This run uses the ASAP7 PDK with modified .lib files. The gates' delay, capacitance and power values were changed, so the results differ from those of the original ASAP7. The other PDK files (.lef, .gds, wire RC) are unchanged.

## config.mk

```make
export PLATFORM = asap7
export DESIGN_NAME = svc_rst_seq
export DESIGN_NICKNAME = d
export VERILOG_FILES = /design/src/rtl/svc_rst_seq.sv
export SDC_FILE = /design/constraint.sdc
export NUM_CORES = 1
export LEC_CHECK = 0
export ABC_AREA = 0
export BUFFER_PORTS_ARGS = -buffer_cell BUFx4_ASAP7_75t_R
export CORE_MARGIN = 1
export CORE_UTILIZATION = 35
export CORNER = TC
export DETAILED_ROUTE_END_ITERATION = 6
export PLACE_DENSITY_LB_ADDON = 0.2
export SLEW_MARGIN = 20
export SYNTH_ARGS = -nofsm -noshare
export SYNTH_HDL_FRONTEND = slang
export SYNTH_SLANG_ARGS = --single-unit
export TC_NLDM_LIB_FILES = /design/modified/asap7sc7p5t_AO_RVT_TT_nldm_211120.lib /design/modified/asap7sc7p5t_INVBUF_RVT_TT_nldm_220122.lib /design/modified/asap7sc7p5t_OA_RVT_TT_nldm_211120.lib /design/modified/asap7sc7p5t_SIMPLE_RVT_TT_nldm_211120.lib /design/modified/asap7sc7p5t_SEQ_RVT_TT_nldm_220123.lib
```

## constraint.sdc

```tcl
# times in ps, capacitances in fF
create_clock -name clk -period 340 [get_ports clk]
set_input_delay 17 -clock clk [delete_from_list [all_inputs] [get_ports clk]]
set_output_delay 17 -clock clk [all_outputs]
set_load 3 [all_outputs]
```

## src/rtl/svc_rst_seq.sv

```systemverilog
// Sequenced reset controller: holds every downstream domain in reset, then
// releases them one at a time in index order, each gated by its acknowledge.
module svc_rst_seq #(
  parameter int NUM_STAGES  = 3,
  parameter int HOLD_CYCLES = 4,
  parameter int GAP_CYCLES  = 2,
  parameter int ACK_TIMEOUT = 8
) (
  input  logic                  clk,
  input  logic                  rst,
  input  logic                  soft_rst_req,
  input  logic [NUM_STAGES-1:0] stage_ack,
  output logic [NUM_STAGES-1:0] rst_out,
  output logic                  done,
  output logic                  busy,
  output logic [NUM_STAGES-1:0] err
);

  localparam int HG_MAX  = (HOLD_CYCLES > GAP_CYCLES) ? HOLD_CYCLES : GAP_CYCLES;
  localparam int CNT_MAX = (HG_MAX > ACK_TIMEOUT) ? HG_MAX : ACK_TIMEOUT;
  localparam int CNT_W   = (CNT_MAX > 1) ? $clog2(CNT_MAX) : 1;
  localparam int IDX_W   = (NUM_STAGES > 1) ? $clog2(NUM_STAGES) : 1;

  localparam logic [CNT_W-1:0] HOLD_LAST = CNT_W'(HOLD_CYCLES - 1);
  localparam logic [CNT_W-1:0] GAP_LAST  = CNT_W'(GAP_CYCLES - 1);
  localparam logic [CNT_W-1:0] ACK_LAST  = CNT_W'(ACK_TIMEOUT - 1);
  localparam logic [IDX_W-1:0] IDX_LAST  = IDX_W'(NUM_STAGES - 1);

  typedef enum logic [1:0] {
    S_HOLD,
    S_WAIT_ACK,
    S_GAP,
    S_DONE
  } state_e;

  state_e                  state_q, state_d;
  logic [CNT_W-1:0]        cnt_q, cnt_d;
  logic [IDX_W-1:0]        idx_q, idx_d;
  logic [NUM_STAGES-1:0]   rst_out_q, rst_out_d;
  logic                    done_q, done_d;
  logic [NUM_STAGES-1:0]   err_q, err_d;

  always_comb begin
    // NOTE: every signal gets a default before any branch so no latch is inferred.
    state_d   = state_q;
    cnt_d     = cnt_q;
    idx_d     = idx_q;
    rst_out_d = rst_out_q;
    done_d    = done_q;
    err_d     = err_q;

    if (soft_rst_req) begin
      state_d   = S_HOLD;
      cnt_d     = '0;
      idx_d     = '0;
      rst_out_d = '1;
      done_d    = 1'b0;
      err_d     = '0;
    end else begin
      case (state_q)
        S_HOLD: begin
          if (cnt_q == HOLD_LAST) begin
            idx_d        = '0;
            rst_out_d[0] = 1'b0;
            cnt_d        = '0;
            state_d      = S_WAIT_ACK;
          end else begin
            cnt_d = cnt_q + CNT_W'(1);
          end
        end
        S_WAIT_ACK: begin
          // Only the stage currently being released is listened to.
          if (stage_ack[idx_q]) begin
            cnt_d   = '0;
            state_d = S_GAP;
          end else if (cnt_q == ACK_LAST) begin
            err_d[idx_q] = 1'b1;
            cnt_d        = '0;
            state_d      = S_GAP;
          end else begin
            cnt_d = cnt_q + CNT_W'(1);
          end
        end
        S_GAP: begin
          if (cnt_q == GAP_LAST) begin
            if (idx_q == IDX_LAST) begin
              done_d  = 1'b1;
              state_d = S_DONE;
            end else begin
              idx_d            = idx_q + IDX_W'(1);
              rst_out_d[idx_d] = 1'b0;
              cnt_d            = '0;
              state_d          = S_WAIT_ACK;
            end
          end else begin
            cnt_d = cnt_q + CNT_W'(1);
          end
        end
        S_DONE: begin
          state_d = S_DONE;
        end
      endcase
    end
  end

  always_ff @(posedge clk) begin
    // NOTE: state flops use non-blocking assignment so all of them update together.
    if (rst) begin
      state_q   <= S_HOLD;
      cnt_q     <= '0;
      idx_q     <= '0;
      rst_out_q <= '1;
      done_q    <= 1'b0;
      err_q     <= '0;
    end else begin
      state_q   <= state_d;
      cnt_q     <= cnt_d;
      idx_q     <= idx_d;
      rst_out_q <= rst_out_d;
      done_q    <= done_d;
      err_q     <= err_d;
    end
  end

  assign rst_out = rst_out_q;
  assign done    = done_q;
  assign err     = err_q;
  assign busy    = (state_q != S_DONE);

endmodule

```

## asap7_excerpts/config.mk

```make
# From asap7/config.mk (excerpt)
# A value set with ?= is a default, which the design's own settings replace.
export DONT_USE_CELLS          = *x1p*_ASAP7* *xp*_ASAP7*
export DONT_USE_CELLS          += SDF* ICG*
export IO_PLACER_H             ?= M4
export IO_PLACER_V             ?= M5
export PLACE_DENSITY ?= 0.60
export MIN_ROUTING_LAYER       ?= M2
export MIN_CLK_ROUTING_LAYER   ?= M4
export MAX_ROUTING_LAYER       ?= M7
```

## asap7_excerpts/tech.lef

```lef
# From asap7/lef/asap7_tech_1x_201209.lef (excerpt)
LAYER M1
  TYPE ROUTING ;
  DIRECTION VERTICAL ;
  PITCH 0.036 ;
  WIDTH 0.018 ;
END M1
LAYER M2
  TYPE ROUTING ;
  DIRECTION HORIZONTAL ;
  WIDTH 0.018 ;
  PITCH 0.045 0.036 ;
END M2
LAYER M3
  TYPE ROUTING ;
  DIRECTION VERTICAL ;
  PITCH 0.036 ;
  WIDTH 0.018 ;
END M3
LAYER M4
  TYPE ROUTING ;
  DIRECTION HORIZONTAL ;
  PITCH 0.048 ;
  WIDTH 0.024 ;
END M4
LAYER M5
  TYPE ROUTING ;
  DIRECTION VERTICAL ;
  PITCH 0.048 ;
  WIDTH 0.024 ;
END M5
LAYER M6
  TYPE ROUTING ;
  DIRECTION HORIZONTAL ;
  PITCH 0.064 ;
  WIDTH 0.032 ;
END M6
LAYER M7
  TYPE ROUTING ;
  DIRECTION VERTICAL ;
  PITCH 0.064 ;
  WIDTH 0.032 ;
  TYPE ROUTING ;
  DIRECTION VERTICAL ;
END M7
# From asap7/lef/asap7sc7p5t_28_R_1x_220121a.lef (excerpt)
SITE asap7sc7p5t
  CLASS CORE ;
  SIZE 0.054 BY 0.270 ;
END asap7sc7p5t
```

## asap7_excerpts/setRC.tcl

```tcl
# From asap7/setRC.tcl (excerpt)
# Resistance in kohm and capacitance in fF, per um of wire. Final timing uses extracted values instead.
set_layer_rc -layer M2 -resistance 4.62311E-02 -capacitance 1.84542E-01
set_layer_rc -layer M3 -resistance 3.63251E-02 -capacitance 1.53955E-01
set_layer_rc -layer M4 -resistance 2.03083E-02 -capacitance 1.89434E-01
set_layer_rc -layer M5 -resistance 1.93005E-02 -capacitance 1.71593E-01
set_layer_rc -layer M6 -resistance 1.18619E-02 -capacitance 1.76146E-01
set_layer_rc -layer M7 -resistance 1.25311E-02 -capacitance 1.47030E-01
set_wire_rc -signal -resistance 3.23151E-02 -capacitance 1.73323E-01
set_wire_rc -clock -resistance 5.13971E-02 -capacitance 1.44549E-01
```

## asap7_excerpts/modified/cells.lib

```liberty
/* modified .lib: these are not the original PDK's values */
/* Excerpt of the modified library that the flow read. Cells: for some kinds of gate, the type with
   the most total area after synthesis of the first run. It also covers part of the worst setup path
   after layout of the first run. Delay tables are given for some arcs of that path, cut to the rows
   and columns near its slews and loads. Where several tables fit an arc's edges, the slowest sets
   its delay; tables that set no delay on this path are left out. Further tables are examples, with
   their first few index points only. Units and nominal conditions, the same in each file, are given
   once. Other cells, attributes and tables are omitted. */
/* /design/modified/asap7sc7p5t_AO_RVT_TT_nldm_211120.lib (modified) */
library (asap7sc7p5t_AO_RVT_TT_nldm_211120) {
  delay_model : table_lookup;
  capacitive_load_unit (1,ff);
  leakage_power_unit : "1pW";
  time_unit : "1ps";
  voltage_unit : "1V";
  nom_voltage : 0.7;
  lu_table_template (delay_template_7x7_x1) {
    variable_1 : input_net_transition;
    variable_2 : total_output_net_capacitance;
  }
  cell (AO21x1_ASAP7_75t_R) {
    area : 0.08748;
    pin (Y) {
      direction : output;
      function : "(A1 * A2) + (B)";
      max_capacitance : 46.08;
      timing () {
        related_pin : "B";
        timing_sense : positive_unate;
        timing_type : combinational;
        when : "(!A1 * A2)";
        cell_rise (delay_template_7x7_x1) {
          index_1 ("5, 10, 20, 40");
          index_2 ("0.72, 1.44, 2.88");
          values ( \
            "21.5897, 26.4327, 35.5988", \
            "24.3579, 29.2103, 38.3984", \
            "29.0183, 33.8855, 43.0923", \
            "35.5285, 40.4729, 49.7787" \
          );
        }
      }
    }
    pin (A1) {
      direction : input;
      capacitance : 0.567145;
    }
    pin (A2) {
      direction : input;
      capacitance : 0.58142;
    }
    pin (B) {
      direction : input;
      capacitance : 0.582152;
    }
  }
  cell (AOI21x1_ASAP7_75t_R) {
    area : 0.11664;
    leakage_power () {
      value : 198.056;
    }
    pin (Y) {
      direction : output;
      function : "(!A1 * !B) + (!A2 * !B)";
      max_capacitance : 23.04;
    }
    pin (A1) {
      direction : input;
      capacitance : 1.13477;
    }
    pin (A2) {
      direction : input;
      capacitance : 0.982555;
    }
    pin (B) {
      direction : input;
      capacitance : 1.15706;
    }
  }
}
/* /design/modified/asap7sc7p5t_INVBUF_RVT_TT_nldm_220122.lib (modified) */
library (asap7sc7p5t_INVBUF_RVT_TT_nldm_211120) {
  lu_table_template (delay_template_7x7_x1) {
    variable_1 : input_net_transition;
    variable_2 : total_output_net_capacitance;
  }
  power_lut_template (power_template_7x7_x1) {
    variable_1 : input_transition_time;
    variable_2 : total_output_net_capacitance;
  }
  cell (BUFx6f_ASAP7_75t_R) {
    area : 0.1458;
    leakage_power () {
      value : 556.61;
    }
    pin (Y) {
      direction : output;
      function : "A";
      max_capacitance : 184.32;
      timing () {
        related_pin : "A";
        timing_sense : positive_unate;
        timing_type : combinational;
        cell_rise (delay_template_7x7_x1) {
          index_1 ("5, 10");
          index_2 ("2.88, 5.76");
          values ( \
            "22.7678, 26.5211", \
            "25.4508, 29.1964" \
          );
        }
      }
    }
    pin (A) {
      direction : input;
      capacitance : 1.15476;
    }
  }
  cell (INVx1_ASAP7_75t_R) {
    area : 0.04374;
    leakage_power () {
      value : 47.5777;
    }
    pin (Y) {
      direction : output;
      function : "!A";
      max_capacitance : 46.08;
      timing () {
        related_pin : "A";
        timing_sense : negative_unate;
        timing_type : combinational;
        cell_rise (delay_template_7x7_x1) {
          index_1 ("5, 10");
          index_2 ("0.72, 1.44, 2.88");
          values ( \
            "7.45972, 10.6286, 16.8215", \
            "9.39531, 12.5452, 18.6979" \
          );
        }
      }
      internal_power () {
        related_pin : "A";
        rise_power (power_template_7x7_x1) {
          index_1 ("5, 10");
          index_2 ("0.72, 1.44");
          values ( \
            "0.122792, 0.126005", \
            "0.117399, 0.12043" \
          );
        }
      }
    }
    pin (A) {
      direction : input;
      capacitance : 0.564134;
    }
  }
}
/* /design/modified/asap7sc7p5t_OA_RVT_TT_nldm_211120.lib (modified) */
library (asap7sc7p5t_OA_RVT_TT_nldm_211120) {
  lu_table_template (delay_template_7x7_x1) {
    variable_1 : input_net_transition;
    variable_2 : total_output_net_capacitance;
  }
  power_lut_template (power_template_7x7_x1) {
    variable_1 : input_transition_time;
    variable_2 : total_output_net_capacitance;
  }
  cell (OA21x2_ASAP7_75t_R) {
    area : 0.10206;
    leakage_power () {
      value : 256.064;
    }
    pin (Y) {
      direction : output;
      function : "(A1 * B) + (A2 * B)";
      max_capacitance : 92.16;
      timing () {
        related_pin : "A1";
        timing_sense : positive_unate;
        timing_type : combinational;
        cell_rise (delay_template_7x7_x1) {
          index_1 ("5, 10, 20");
          index_2 ("1.44, 2.88");
          values ( \
            "20.4039, 23.9713", \
            "21.8751, 25.4401", \
            "25.0772, 28.5881" \
          );
        }
      }
      internal_power () {
        related_pin : "B";
        when : "(!A1 * A2)";
        rise_power (power_template_7x7_x1) {
          index_1 ("5, 10, 20");
          index_2 ("1.44, 2.88, 5.76");
          values ( \
            "0.238568, 0.250097, 0.261794", \
            "0.233482, 0.244664, 0.256659", \
            "0.227735, 0.232911, 0.24594" \
          );
        }
      }
    }
    pin (A1) {
      direction : input;
      capacitance : 0.565778;
    }
    pin (A2) {
      direction : input;
      capacitance : 0.596589;
    }
    pin (B) {
      direction : input;
      capacitance : 0.584107;
    }
  }
}
/* /design/modified/asap7sc7p5t_SIMPLE_RVT_TT_nldm_211120.lib (modified) */
library (asap7sc7p5t_SIMPLE_RVT_TT_nldm_211120) {
  lu_table_template (delay_template_7x7_x1) {
    variable_1 : input_net_transition;
    variable_2 : total_output_net_capacitance;
  }
  cell (AND4x1_ASAP7_75t_R) {
    area : 0.10206;
    leakage_power () {
      value : 86.6001;
    }
    pin (Y) {
      direction : output;
      function : "(A * B * C * D)";
      max_capacitance : 46.08;
    }
    pin (A) {
      direction : input;
      capacitance : 0.493535;
    }
    pin (B) {
      direction : input;
      capacitance : 0.458592;
    }
    pin (C) {
      direction : input;
      capacitance : 0.455922;
    }
    pin (D) {
      direction : input;
      capacitance : 0.471257;
    }
  }
  cell (AND5x1_ASAP7_75t_R) {
    area : 0.11664;
    pin (Y) {
      direction : output;
      function : "(A * B * C * D * E)";
      max_capacitance : 368.64;
      timing () {
        related_pin : "E";
        timing_sense : positive_unate;
        timing_type : combinational;
        cell_rise (delay_template_7x7_x1) {
          index_1 ("40, 80");
          index_2 ("5.76, 11.52, 23.04");
          values ( \
            "72.3372, 98.246, 148.485", \
            "76.829, 102.793, 153.086" \
          );
        }
      }
    }
    pin (A) {
      direction : input;
      capacitance : 0.427827;
    }
    pin (B) {
      direction : input;
      capacitance : 0.388159;
    }
    pin (C) {
      direction : input;
      capacitance : 0.387389;
    }
    pin (D) {
      direction : input;
      capacitance : 0.388584;
    }
    pin (E) {
      direction : input;
      capacitance : 0.41917;
    }
  }
  cell (NAND2x1_ASAP7_75t_R) {
    area : 0.08748;
    leakage_power () {
      value : 100.359;
    }
    pin (Y) {
      direction : output;
      function : "(!A) + (!B)";
      max_capacitance : 46.08;
      timing () {
        related_pin : "A";
        timing_sense : negative_unate;
        timing_type : combinational;
        cell_rise (delay_template_7x7_x1) {
          index_1 ("40, 80, 160");
          index_2 ("0.72, 1.44, 2.88");
          values ( \
            "32.4239, 38.4869, 48.8607", \
            "44.3706, 52.9682, 66.8072", \
            "61.4585, 73.1923, 92.0647" \
          );
        }
      }
    }
    pin (A) {
      direction : input;
      capacitance : 0.940674;
    }
    pin (B) {
      direction : input;
      capacitance : 0.940814;
    }
  }
  cell (NOR2x1_ASAP7_75t_R) {
    area : 0.08748;
    leakage_power () {
      value : 116.529;
    }
    pin (Y) {
      direction : output;
      function : "(!A * !B)";
      max_capacitance : 46.08;
      timing () {
        related_pin : "A";
        timing_sense : negative_unate;
        timing_type : combinational;
        cell_rise (delay_template_7x7_x1) {
          index_1 ("5, 10");
          index_2 ("0.72, 1.44");
          values ( \
            "13.7693, 17.9317", \
            "16, 20.1953" \
          );
        }
      }
    }
    pin (A) {
      direction : input;
      capacitance : 0.761034;
    }
    pin (B) {
      direction : input;
      capacitance : 0.773057;
    }
  }
  cell (OR3x1_ASAP7_75t_R) {
    area : 0.08748;
    leakage_power () {
      value : 126.447;
    }
    pin (Y) {
      direction : output;
      function : "(A) + (B) + (C)";
      max_capacitance : 46.08;
      timing () {
        related_pin : "A";
        timing_sense : positive_unate;
        timing_type : combinational;
        cell_rise (delay_template_7x7_x1) {
          index_1 ("5, 10, 20");
          index_2 ("0.72, 1.44, 2.88");
          values ( \
            "12.6395, 15.5467, 21.0717", \
            "14.2314, 17.1332, 22.6668", \
            "16.9626, 19.8714, 25.4112" \
          );
        }
      }
    }
    pin (A) {
      direction : input;
      capacitance : 0.443632;
    }
    pin (B) {
      direction : input;
      capacitance : 0.414797;
    }
    pin (C) {
      direction : input;
      capacitance : 0.415011;
    }
  }
  cell (XNOR2x1_ASAP7_75t_R) {
    area : 0.17496;
    leakage_power () {
      value : 278.818;
    }
    pin (Y) {
      direction : output;
      function : "(A * B) + (!A * !B)";
      max_capacitance : 46.08;
      timing () {
        related_pin : "A";
        timing_sense : positive_unate;
        timing_type : combinational;
        when : "B";
        cell_rise (delay_template_7x7_x1) {
          index_1 ("5, 10");
          index_2 ("0.72, 1.44, 2.88");
          values ( \
            "22.4912, 25.0266, 29.0724", \
            "24.1662, 26.5901, 30.7289" \
          );
        }
      }
    }
    pin (A) {
      direction : input;
      capacitance : 1.27643;
    }
    pin (B) {
      direction : input;
      capacitance : 1.27373;
    }
  }
}
/* /design/modified/asap7sc7p5t_SEQ_RVT_TT_nldm_220123.lib (modified) */
library (asap7sc7p5t_SEQ_RVT_TT_nldm_220123) {
  lu_table_template (delay_template_7x7) {
    variable_1 : input_net_transition;
    variable_2 : total_output_net_capacitance;
  }
  power_lut_template (passive_power_template_7x1) {
    variable_1 : input_transition_time;
  }
  cell (DFFHQNx1_ASAP7_75t_R) {
    area : 0.2916;
    leakage_power () {
      value : 353.795;
    }
    pin (QN) {
      direction : output;
      function : "IQN";
      max_capacitance : 46.08;
      timing () {
        related_pin : "CLK";
        timing_sense : non_unate;
        timing_type : rising_edge;
        cell_fall (delay_template_7x7) {
          index_1 ("10, 20, 40");
          index_2 ("5.76, 11.52");
          values ( \
            "94.3116, 120.92", \
            "98.5355, 125.153", \
            "105.798, 132.435" \
          );
        }
      }
    }
    pin (CLK) {
      direction : input;
      capacitance : 0.370294;
      internal_power () {
        when : "(!D * !QN)";
        fall_power (passive_power_template_7x1) {
          index_1 ("5, 10");
          values ( \
            "0.476285, 0.473436" \
          );
        }
      }
    }
    pin (D) {
      direction : input;
      capacitance : 0.435881;
    }
    ff (IQN,IQNN) {
      clocked_on : "CLK";
      next_state : "!D";
    }
  }
}
```

Results with the modified .lib:
# Word-level counts from Yosys, hierarchy flattened
# Index checks and enable logic that the tools add are counted.
dict set report word_totals {
  register_bits 14
  elab_cells 69
}
dict set report classes {
  n_eq_ne 13
  muxes 26
  reduce_logical 12
  order_cmp 4
  n_bitwise 5
  add_sub_neg 2
}
# op n
set op_table {}
lappend op_table {{$mux W2} 8}
lappend op_table {{$mux W3} 5}
lappend op_table {{$reduce_and A3 Y1} 4}
lappend op_table {{$pmux W3 S3} 1}
lappend op_table {{$ne A2 B2 Y1 const B} 4}
lappend op_table {{$pmux W2 S4} 1}
lappend op_table {{$eq A2 B2 Y1 const B} 3}
lappend op_table {{$lt A2 B3 Y1 const B} 2}
lappend op_table {{$mux W1} 6}
lappend op_table {{$ne A3 B3 Y1 const B} 2}
lappend op_table {{$demux W1 S2} 2}
lappend op_table {{$ge A2 B1 Y1 const B} 2}
lappend op_table {{$pmux W2 S2} 1}
lappend op_table {{$reduce_and A4 Y1} 1}
lappend op_table {{$add A3 B1 Y3 const B} 1}
lappend op_table {{$and A3 B3 Y3} 1}
lappend op_table {{$eq A3 B1 Y1 const B} 1}
lappend op_table {{$eq A3 B2 Y1 const B} 1}
lappend op_table {{$eq A3 B3 Y1 const B} 1}
lappend op_table {{$not A3 Y3} 1}
lappend op_table {{$or A3 B3 Y3} 1}
lappend op_table {{$reduce_bool A3 Y1} 1}
lappend op_table {{$add A2 B1 Y2 const B} 1}
lappend op_table {{$bmux W1 S2} 1}
lappend op_table {{other kinds (8)} 10}

# Logic depth before layout (Yosys ltp)
# Gate-level depths: netlist of the first run.
dict set report depth {
  depth_word 10
  ltp_mapped 7
}

# Worst setup path after synthesis of the first run
# Ideal clock, no wire load.
dict set report synth_path {
  path_type {reg2reg}
  from {register state_q[1]}
  to {register cnt_q[2]}
  arrival_ps 277.6
  required_time_ps 316.8
  path_slack_ps 39.2
  path_stages_with_launch 8
  period_less_slack_ps 300.8
  setup_ps 23.2
  cell_sequence {DFFHQNx1 > BUFx6f > OR2x6 > BUFx12f > AND5x1 > AO21x1 > AND4x1 > OA21x2}
}
dict set report synth_via {
  elab_chain_cells 3
}
# element line
set synth_rtl {}
lappend synth_rtl {{from (decl)} 36} ;# state_e state_q, state_d;
lappend synth_rtl {{from (signal assigned)} 116} ;# state_q <= state_d;
lappend synth_rtl {{$eq A2 B2 Y1 (tied with other cells)} 60} ;# case (state_q)
lappend synth_rtl {{$ne A3 B3 Y1 (no source line) or $reduce_bool A3 Y1 (tied branches)} --}
lappend synth_rtl {{$reduce_and A2 Y1 (no source line)} --}
lappend synth_rtl {{to (signal assigned)} 117} ;# cnt_q <= cnt_d;
lappend synth_rtl {{to (decl)} 37} ;# logic [CNT_W-1:0] cnt_q, cnt_d;
# Several ways; a longest one is shown, not always the timed one.
# A chain may end at the register's enable or synchronous reset.

# Final worst setup path of the first run
# Same ends and word-level chain as after synthesis.

# The excerpt's cells in the synthesized netlist of the first run
# cell_type n area_um2
set synth_cells_by_type {}
lappend synth_cells_by_type {DFFHQNx1 14 4.082}
lappend synth_cells_by_type {OA21x2 7 0.714}
lappend synth_cells_by_type {INVx1 16 0.700}
lappend synth_cells_by_type {OR3x1 6 0.525}
lappend synth_cells_by_type {AOI21x1 4 0.467}
lappend synth_cells_by_type {AO21x1 5 0.437}
lappend synth_cells_by_type {NOR2x1 5 0.437}
lappend synth_cells_by_type {NAND2x1 4 0.350}
lappend synth_cells_by_type {AND4x1 3 0.306}
lappend synth_cells_by_type {BUFx6f 2 0.292}
lappend synth_cells_by_type {XNOR2x1 1 0.175}
lappend synth_cells_by_type {AND5x1 1 0.117}
lappend synth_cells_by_type {{other types (14)} 25 2.960}
lappend synth_cells_by_type {total 93 11.562}

# Worst setup path after layout of the first run, arc by arc
# With extracted wires. A load is pins plus wire; the timer also models wire resistance, so a delay can differ from the table's value at that load.
dict set report layout_launch {
  path_type {reg2reg}
  launch_clock_arrival_ps 64.4
}
# cell_type pins edge_in_out input_wire_delay_ps input_slew_ps fanout load_fF arc_delay_ps out_arrival_ps
set layout_arcs {}
lappend layout_arcs {DFFHQNx1 {CLK to QN} {rise to fall} 0.0 32.8 10 8.41 115.0 179.5}
lappend layout_arcs {NAND2x1 {A to Y} {fall to rise} 0.8 94.5 1 0.46 44.2 224.5}
lappend layout_arcs {AND5x1 {E to Y} {rise to rise} 0.0 43.0 1 0.68 49.8 274.3}
lappend layout_arcs {AO21x1 {B to Y} {rise to rise} 0.1 18.5 1 0.53 27.0 301.4}
lappend layout_arcs {AND4x1 {D to Y} {rise to rise} 0.0 15.3 1 0.57 33.5 334.9}
lappend layout_arcs {OA21x2 {A1 to Y} {rise to rise} 0.0 14.3 1 0.48 20.9 355.8}
dict set report layout_path_end {
  arrival_ps 355.9
  required_time_ps 392.4
  path_slack_ps 36.5
}

Results with the modified .lib:
==> qor.csv, run 1 <==
metric,value,unit
outcome,"finished, final reports clean",
Top delay family on crit path,simple AND/OR/NAND/NOR gates,
WP data required,392,ps
Final Non-Filler Cells,149,
Boundary Pins,14,
total CTS buffers,3,
post-cts resize count,0,
Final WS setup,36.5,ps
"Design Area, Final",14.1,um2
CTS Buffer Depth,2,
syn_nets,99,
"Clk Latency, worst-skew pair",65,ps
combinational power share,0.084,
GRT Residual Overflow,0,
FP Rows,20,
Placer Congestion,0.471,
fraction of layout cells with a size suffix above 1,0.349,
# clock sinks,14,
# DRC,0,
Pwr Total,82.5,uW
top post-synthesis cells by area,"DFFHQNx1 35%, OA21x2 6.2%, INVx1 6.1%",
nets,116,
CP Launch Type,register,
Vias/cell,5.50,
Tmin final,304,ps
critical-path cell list,"NAND2x1, AND5x1, AO21x1, AND4x1, OA21x2",
footprint of the multi-input gates,6.08,um2
WL M2,86,um
worst-margin pin slew,112,ps
Post-Syn Area,11.6,um2
Detail Placement HPWL,156,um
first-pass GRT wire length,324,um
reg2reg path depth,5,
hold path depth,3,
ANT cells,0,
Max stage delay on crit path,115,ps
total die area,60.0,um2
initial core utilization,0.378,
Avg Inst Size Synth,0.124,um2
Die Width,7.75,um
Yosys warning count,1,
Peak Freq,3.29,GHz
Core ar.,30.6,um2
Buffers on Ports,13,
clock slew at reported path FFs,33,ps
post-route clock period utilization,0.893,
Hold WC Path Type,in2reg,
RSZ-0062 raised after global routing,no,
type of the worst setup path,reg2reg,
Clock Skews,3.72,ps
internal cell power,65.8,uW
Sw Pwr,16.7,uW
Root Buffer,BUFx2,
H-Tree Depth,1,
Die Y,7.75,um
WP depth,5,
slowest CP cell,DFFHQNx1,
Final Hold Violating Endpoints,0,
router iterations before antenna repair,3,
P&R area growth vs syn,21.6,%
largest area contributor in the synthesized netlist,DFFHQNx1,
Synth Register Bits,14,
DRC marker count from the first detailed-route iteration,34,
"Buf+Inv Stages, Crit Path",0,
via count,819,
largest net degree at the start of global routing,11,
Switching Fraction,0.203,
arrival time at the worst endpoint,356,ps
crit path max fanout,10,
vias in the first global route,731,
top cell type's share of synthesized area,0.353,
Clk pwr share,0.417,
gr usage total,0.0423,
P_leak,18.4,nW
Cells after Synth,93,
max cap viols,0,
Worst slew margin,0.651,
dpl cells,142,
PD cells,5870,nW/um2
Reg power frac,0.500,
Post-DP Area,13.4,um2
post-synth cell types,26,
M3 WL,88,um
peak supply drop,4.19,mV
Slew Limit Fails,0,
fillers,164,
CTS tree,built,
setup_tns,0,ps
crit end category,register,
M4 WL,13,um
WL per Instance,1.30,um
Routed Wire Length,194,um
sequential cell area fraction in the yosys report,0.353,
FF+latch area,4.08,um2
Routed Antenna Nets,0,
DP Worst Slack,36.9,ps
final setup vio count,0,
## worst paths after layout
kind	startpoint	endpoint	slack [ps]
min	soft_rst_req	err[2]	4
min reg2reg	rst_out[1]	rst_out[1]	63
max	state_q[1]	cnt_q[2]	36
max reg2reg	state_q[1]	cnt_q[2]	36
## stage by stage
step	util	hold WS [ps]
after floorplan	-	31.1
after global placement	0.439	63.9
after detailed placement	0.439	64.5
after CTS	0.459	4.09
after global routing	0.459	3.68
final	0.459	4.23
## synth_stat cells
master,instances
INVx1,16
DFFHQNx1,14
OA21x2,7
OR3x1,6
AO21x1,5
NOR2x1,5
AOI21x1,4
NAND2x1,4
OAI21x1,4
AND3x1,3
AND4x1,3
AND2x2,2
AOI211x1,2
BUFx2,2
BUFx6f,2
OA211x2,2
OR2x2,2
OR4x1,2
AND5x1,1
BUFx12f,1
OA33x2,1
OR2x6,1
OR4x2,1
OR5x1,1
OR5x2,1
XNOR2x1,1
## metal layers
| layer | global-route usage | vias up | part of all wire |
|---|---|---|---|
| M1 | - | 350 | - |
| M2 | 0.0955 | 420 | 0.44 |
| M3 | 0.0815 | 37 | 0.45 |
| M4 | 0.0231 | 12 | 0.067 |
| M5 | 0.00644 | 0 | 0.026 |
| M6 | 0 | 0 | 0 |
| M7 | 0 | - | 0 |
## state kept, by name, indices dropped and copies added (netlist names)
signal and flops:
rst_out 3, idx_q 2, err 3, done 1, state_q 2, cnt_q 3
## power by group through the flow
stage	registers [mW]	clock network, mW	logic, mW
4_1_cts	0.0412	0.0353	0.00698
6_report	0.0412	0.0344	0.00692
2_1_floorplan	0.0425	0	0.00488
5_1_grt	0.0412	0.0367	0.00730
3_3_place_gp	0.0430	0	0.00630
3_5_place_dp	0.0430	0	0.00632
## logic make-up after synthesis
kind of cell           after synthesis  share of synthesized area
flip-flops                          14                      0.353
AND/OR/NAND/NOR                     32                      0.267
buffers and inverters               21                      0.121
AO/OA/AOI/OAI                       25                      0.243
XOR/XNOR                             1                     0.0151
## repair_timing
| item | CTS | global route |
|---|---|---|
| setup buffers | 0 | 0 |
| hold buffers | 3 | 0 |
| hold endpoints to repair | 3 | 0 |
## tightest hold or removal path, delay by kind of cell
family	cells	cell delay [ps]
AOI/OAI and AO/OA	1	16
and+or+nand+nor	1	27
buffers and inverters	1	30
## layout make-up
class | count | area share
Clock buffer | 4 | 0.0280
Inverter | 16 | 0.0498
Multi-Input combinational cell | 58 | 0.433
Sequential cell | 14 | 0.290
Tap cell | 40 | 0.0830
Timing Repair Buffer | 17 | 0.116
## cells in the final DEF, fill, tap and decap left out, drive strengths merged
master,instances
AND3,3
AND2,2
AO21,5
INV,16
OR5,2
DFFHQN,14
AND5,1
OR3,6
AOI211,2
AND4,3
OA21,7
BUF,21
OR2,3
OA33,1
OAI21,4
NOR2,5
OA211,2
AOI21,4
XNOR2,1
NAND2,4
OR4,3
Note: power is estimated with default switching activity, not from simulation.
==> inputs of run 2 (changes only) <==
--- a/config.mk
+++ b/config.mk
@@ -5,7 +5,7 @@
 export SDC_FILE = /design/constraint.sdc
 export NUM_CORES = 1
 export LEC_CHECK = 0
-export ABC_AREA = 0
+export ABC_AREA = 1
 export BUFFER_PORTS_ARGS = -buffer_cell BUFx4_ASAP7_75t_R
 export CORE_MARGIN = 1
 export CORE_UTILIZATION = 35
Results with the modified .lib:
==> qor.csv, run 2 <==
metric,value,unit,change
outcome,"finished, final reports clean",,
total CTS buffers,3,,unchanged
WP data required,394,ps,+2 ps
WL per Instance,1.14,um,-13%
GRT busiest layer,M3,,
FP Rows,22,,+10%
Synth Register Bits,14,,unchanged
CP Launch Type,register,,
largest area contributor in the synthesized netlist,DFFHQNx1,,
Buffers on Ports,13,,unchanged
Clock Skews,4.56,ps,+0.837 ps
Slew Limit Fails,0,,unchanged
Avg Inst Size Synth,0.110,um2,-12%
Sw Pwr,19.8,uW,+19%
GRT Residual Overflow,0,,unchanged
Post-DP Area,15.6,um2,+16%
utilization after layout,0.445,,-0.0138
gr usage total,0.0430,,+0.000709
type of the worst setup path,reg2reg,,
max cap viols,0,,unchanged
commonest cells in the netlist,"28 x INVx1, 25 x OAI21x1, 14 x DFFHQNx1",,
"most common cell after layout, fill and taps aside",INVx1,,
Post-Syn Area,13.1,um2,+13%
# clock sinks,14,,unchanged
arrival time at the worst endpoint,356,ps,about the same
final setup vio count,0,,unchanged
initial core utilization,0.364,,-0.0132
Clk pwr share,0.412,,-0.005
total die area,65.9,um2,+9.8%
nets,143,,+23%
hold path depth,4,,+1
Placer Congestion,0.500,,+6.2%
# hold bufs at CTS,0,,-3
Final Hold Violating Endpoints,0,,unchanged
RSZ-0062 raised after global routing,no,,
crit path max fanout,6,,-4
vias in the first global route,859,,+18%
Worst slew margin,0.753,,+0.102
sequential cell area fraction in the yosys report,0.312,,-0.0413
Die Y,8.12,um,+4.8%
P&R area growth vs syn,22.2,%,
post-CTS setup buffers,0,,unchanged
combinational power share,0.116,,+0.032
Switching Fraction,0.228,,+0.0256
Reg power frac,0.472,,-0.028
post-route clock period utilization,0.887,,-0.00549
Detail Placement HPWL,178,um,+14%
router iterations before antenna repair,2,,-1
P_leak,20.6,nW,+12%
post-cts resize count,0,,unchanged
top post-synthesis cells by area,"DFFHQNx1 31%, OAI21x1 22%, INVx1 9.4%",,
setup_tns,0,ps,unchanged
Peak Freq,3.32,GHz,+0.62%
CTS Buffer Depth,2,,unchanged
"Design Area, Final",16.0,um2,+14%
Routed Antenna Nets,0,,unchanged
Yosys warning count,1,,unchanged
via count,876,,+7.0%
fraction of layout cells with a size suffix above 1,0.309,,-0.0398
Hold WC Path Type,in2reg,,
M3 Track Usage GR,0.0883,,+0.00685
crit end category,register,,
"Top FF cell, synth",DFFHQNx1,,
Final Non-Filler Cells,180,,+21%
asr flop ratio synth,0,,unchanged
ANT cells,0,,unchanged
clock slew at reported path FFs,38,ps,+5 ps
most frequent cell after synthesis,INVx1,,
DRC marker count from the first detailed-route iteration,1,,-97%
largest net degree at the start of global routing,10,,-1
Boundary Pins,14,,unchanged
worst-margin pin slew,79.0,ps,-32.8 ps
reg2reg path depth,8,,+3
# DRC,0,,unchanged
Die Width,8.12,um,+4.8%
first-pass GRT wire length,356,um,+9.9%
H-Tree Depth,1,,unchanged
Core ar.,35.9,um2,+17%
PD cells,5440,nW/um2,-7.4%
"Clk Latency, worst-skew pair",66,ps,about the same
M4 Use GR,0.0187,,-0.00440
Root Buffer,BUFx2,,
"commonest cells after routing, fill and taps aside","28 x INVx1, 25 x OAI21x1, 14 x DFFHQNx1, 13 x BUFx4, 9 x NOR2x1",,
syn_nets,125,,+26%
Routed Wire Length,205,um,+5.7%
dpl cells,176,,+24%
post-synth cell types,20,,-23%
M2 usage,0.0849,,-0.0107
CTS tree,built,,
internal cell power,67.1,uW,+2.0%
Cells after Synth,119,,+28%
Tmin final,302,ps,-1.87 ps
top cell type's share of synthesized area,0.312,,-0.0413
Vias/cell,4.87,,-11%
Pwr Total,87.0,uW,+5.4%
peak supply drop,1.56,mV,-63%
==> run 2: changes by cell type after synthesis, moves of 6 or more <==
| cell | change |
|---|---|
| OAI21x1 | +21 |
| AND2x2 | +6 |
| OA21x2 | -6 |
| INVx1 | +12 |
==> run 2: layer usage <==
| layer | vias up | routed length [um] |
|---|---|---|
| M3 | 26 | 104 |
| M6 | 0 | 0 |
| M2 | 448 | 79 |
| M1 | 393 | - |
| M4 | 9 | 12 |
| M7 | - | 0 |
| M5 | 0 | 8 |
==> run 2: through the flow <==
step | worst slack [ps] | hold WS, ps
finish | 38.4 | 1.03
global route | 22.8 | 0.280
CTS | 35.8 | 1.78
detailed placement | 36.2 | 65.2
global placement | 39.5 | 64.1
floorplan | 36.6 | 40.4
==> run 2: kinds of logic after synthesis <==
kind of cell              count (synthesis)  share of synthesized area
DFF                                      14                      0.312
and+or+nand+nor                          41                      0.294
xor gates and xnor gates                  1                     0.0122
AOI/OAI and AO/OA                        27                      0.237
buffers and inverters                    36                      0.145
==> run 2: final cells by class <==
type	instances	area, um2
clock buffer	4	0.394
fill	210	19.9
inverter	33	1.53
multi-input combinational	69	7.12
sequential	14	4.08
tap	44	1.28
timing repair buffer	16	1.59
==> run 2: final timing paths <==
check               start         end  slack (ps)
max              idx_q[0]    cnt_q[2]          38
min          soft_rst_req    cnt_q[2]           1
max reg2reg      idx_q[0]    cnt_q[2]          38
min reg2reg    rst_out[1]  rst_out[1]          65
==> run 2: power groups by stage <==
stage | clock network [mW] | logic (mW) | registers [mW]
after detailed placement | 0 | 0.0102 | 0.0429
final | 0.0359 | 0.0101 | 0.0410
after global routing | 0.0381 | 0.0106 | 0.0411
after CTS | 0.0364 | 0.0102 | 0.0410
after global placement | 0 | 0.0102 | 0.0429
after floorplan | 0 | 0.00722 | 0.0430
==> run 2: critical path: stages (launching register included) <==
cell	delay (ps)
DFFHQNx1	100
INVx2	31
NOR2x2	27
NAND2x2	39
OAI21x1	27
INVx2	16
AND3x1	30
OAI21x1	10
INVx1	11
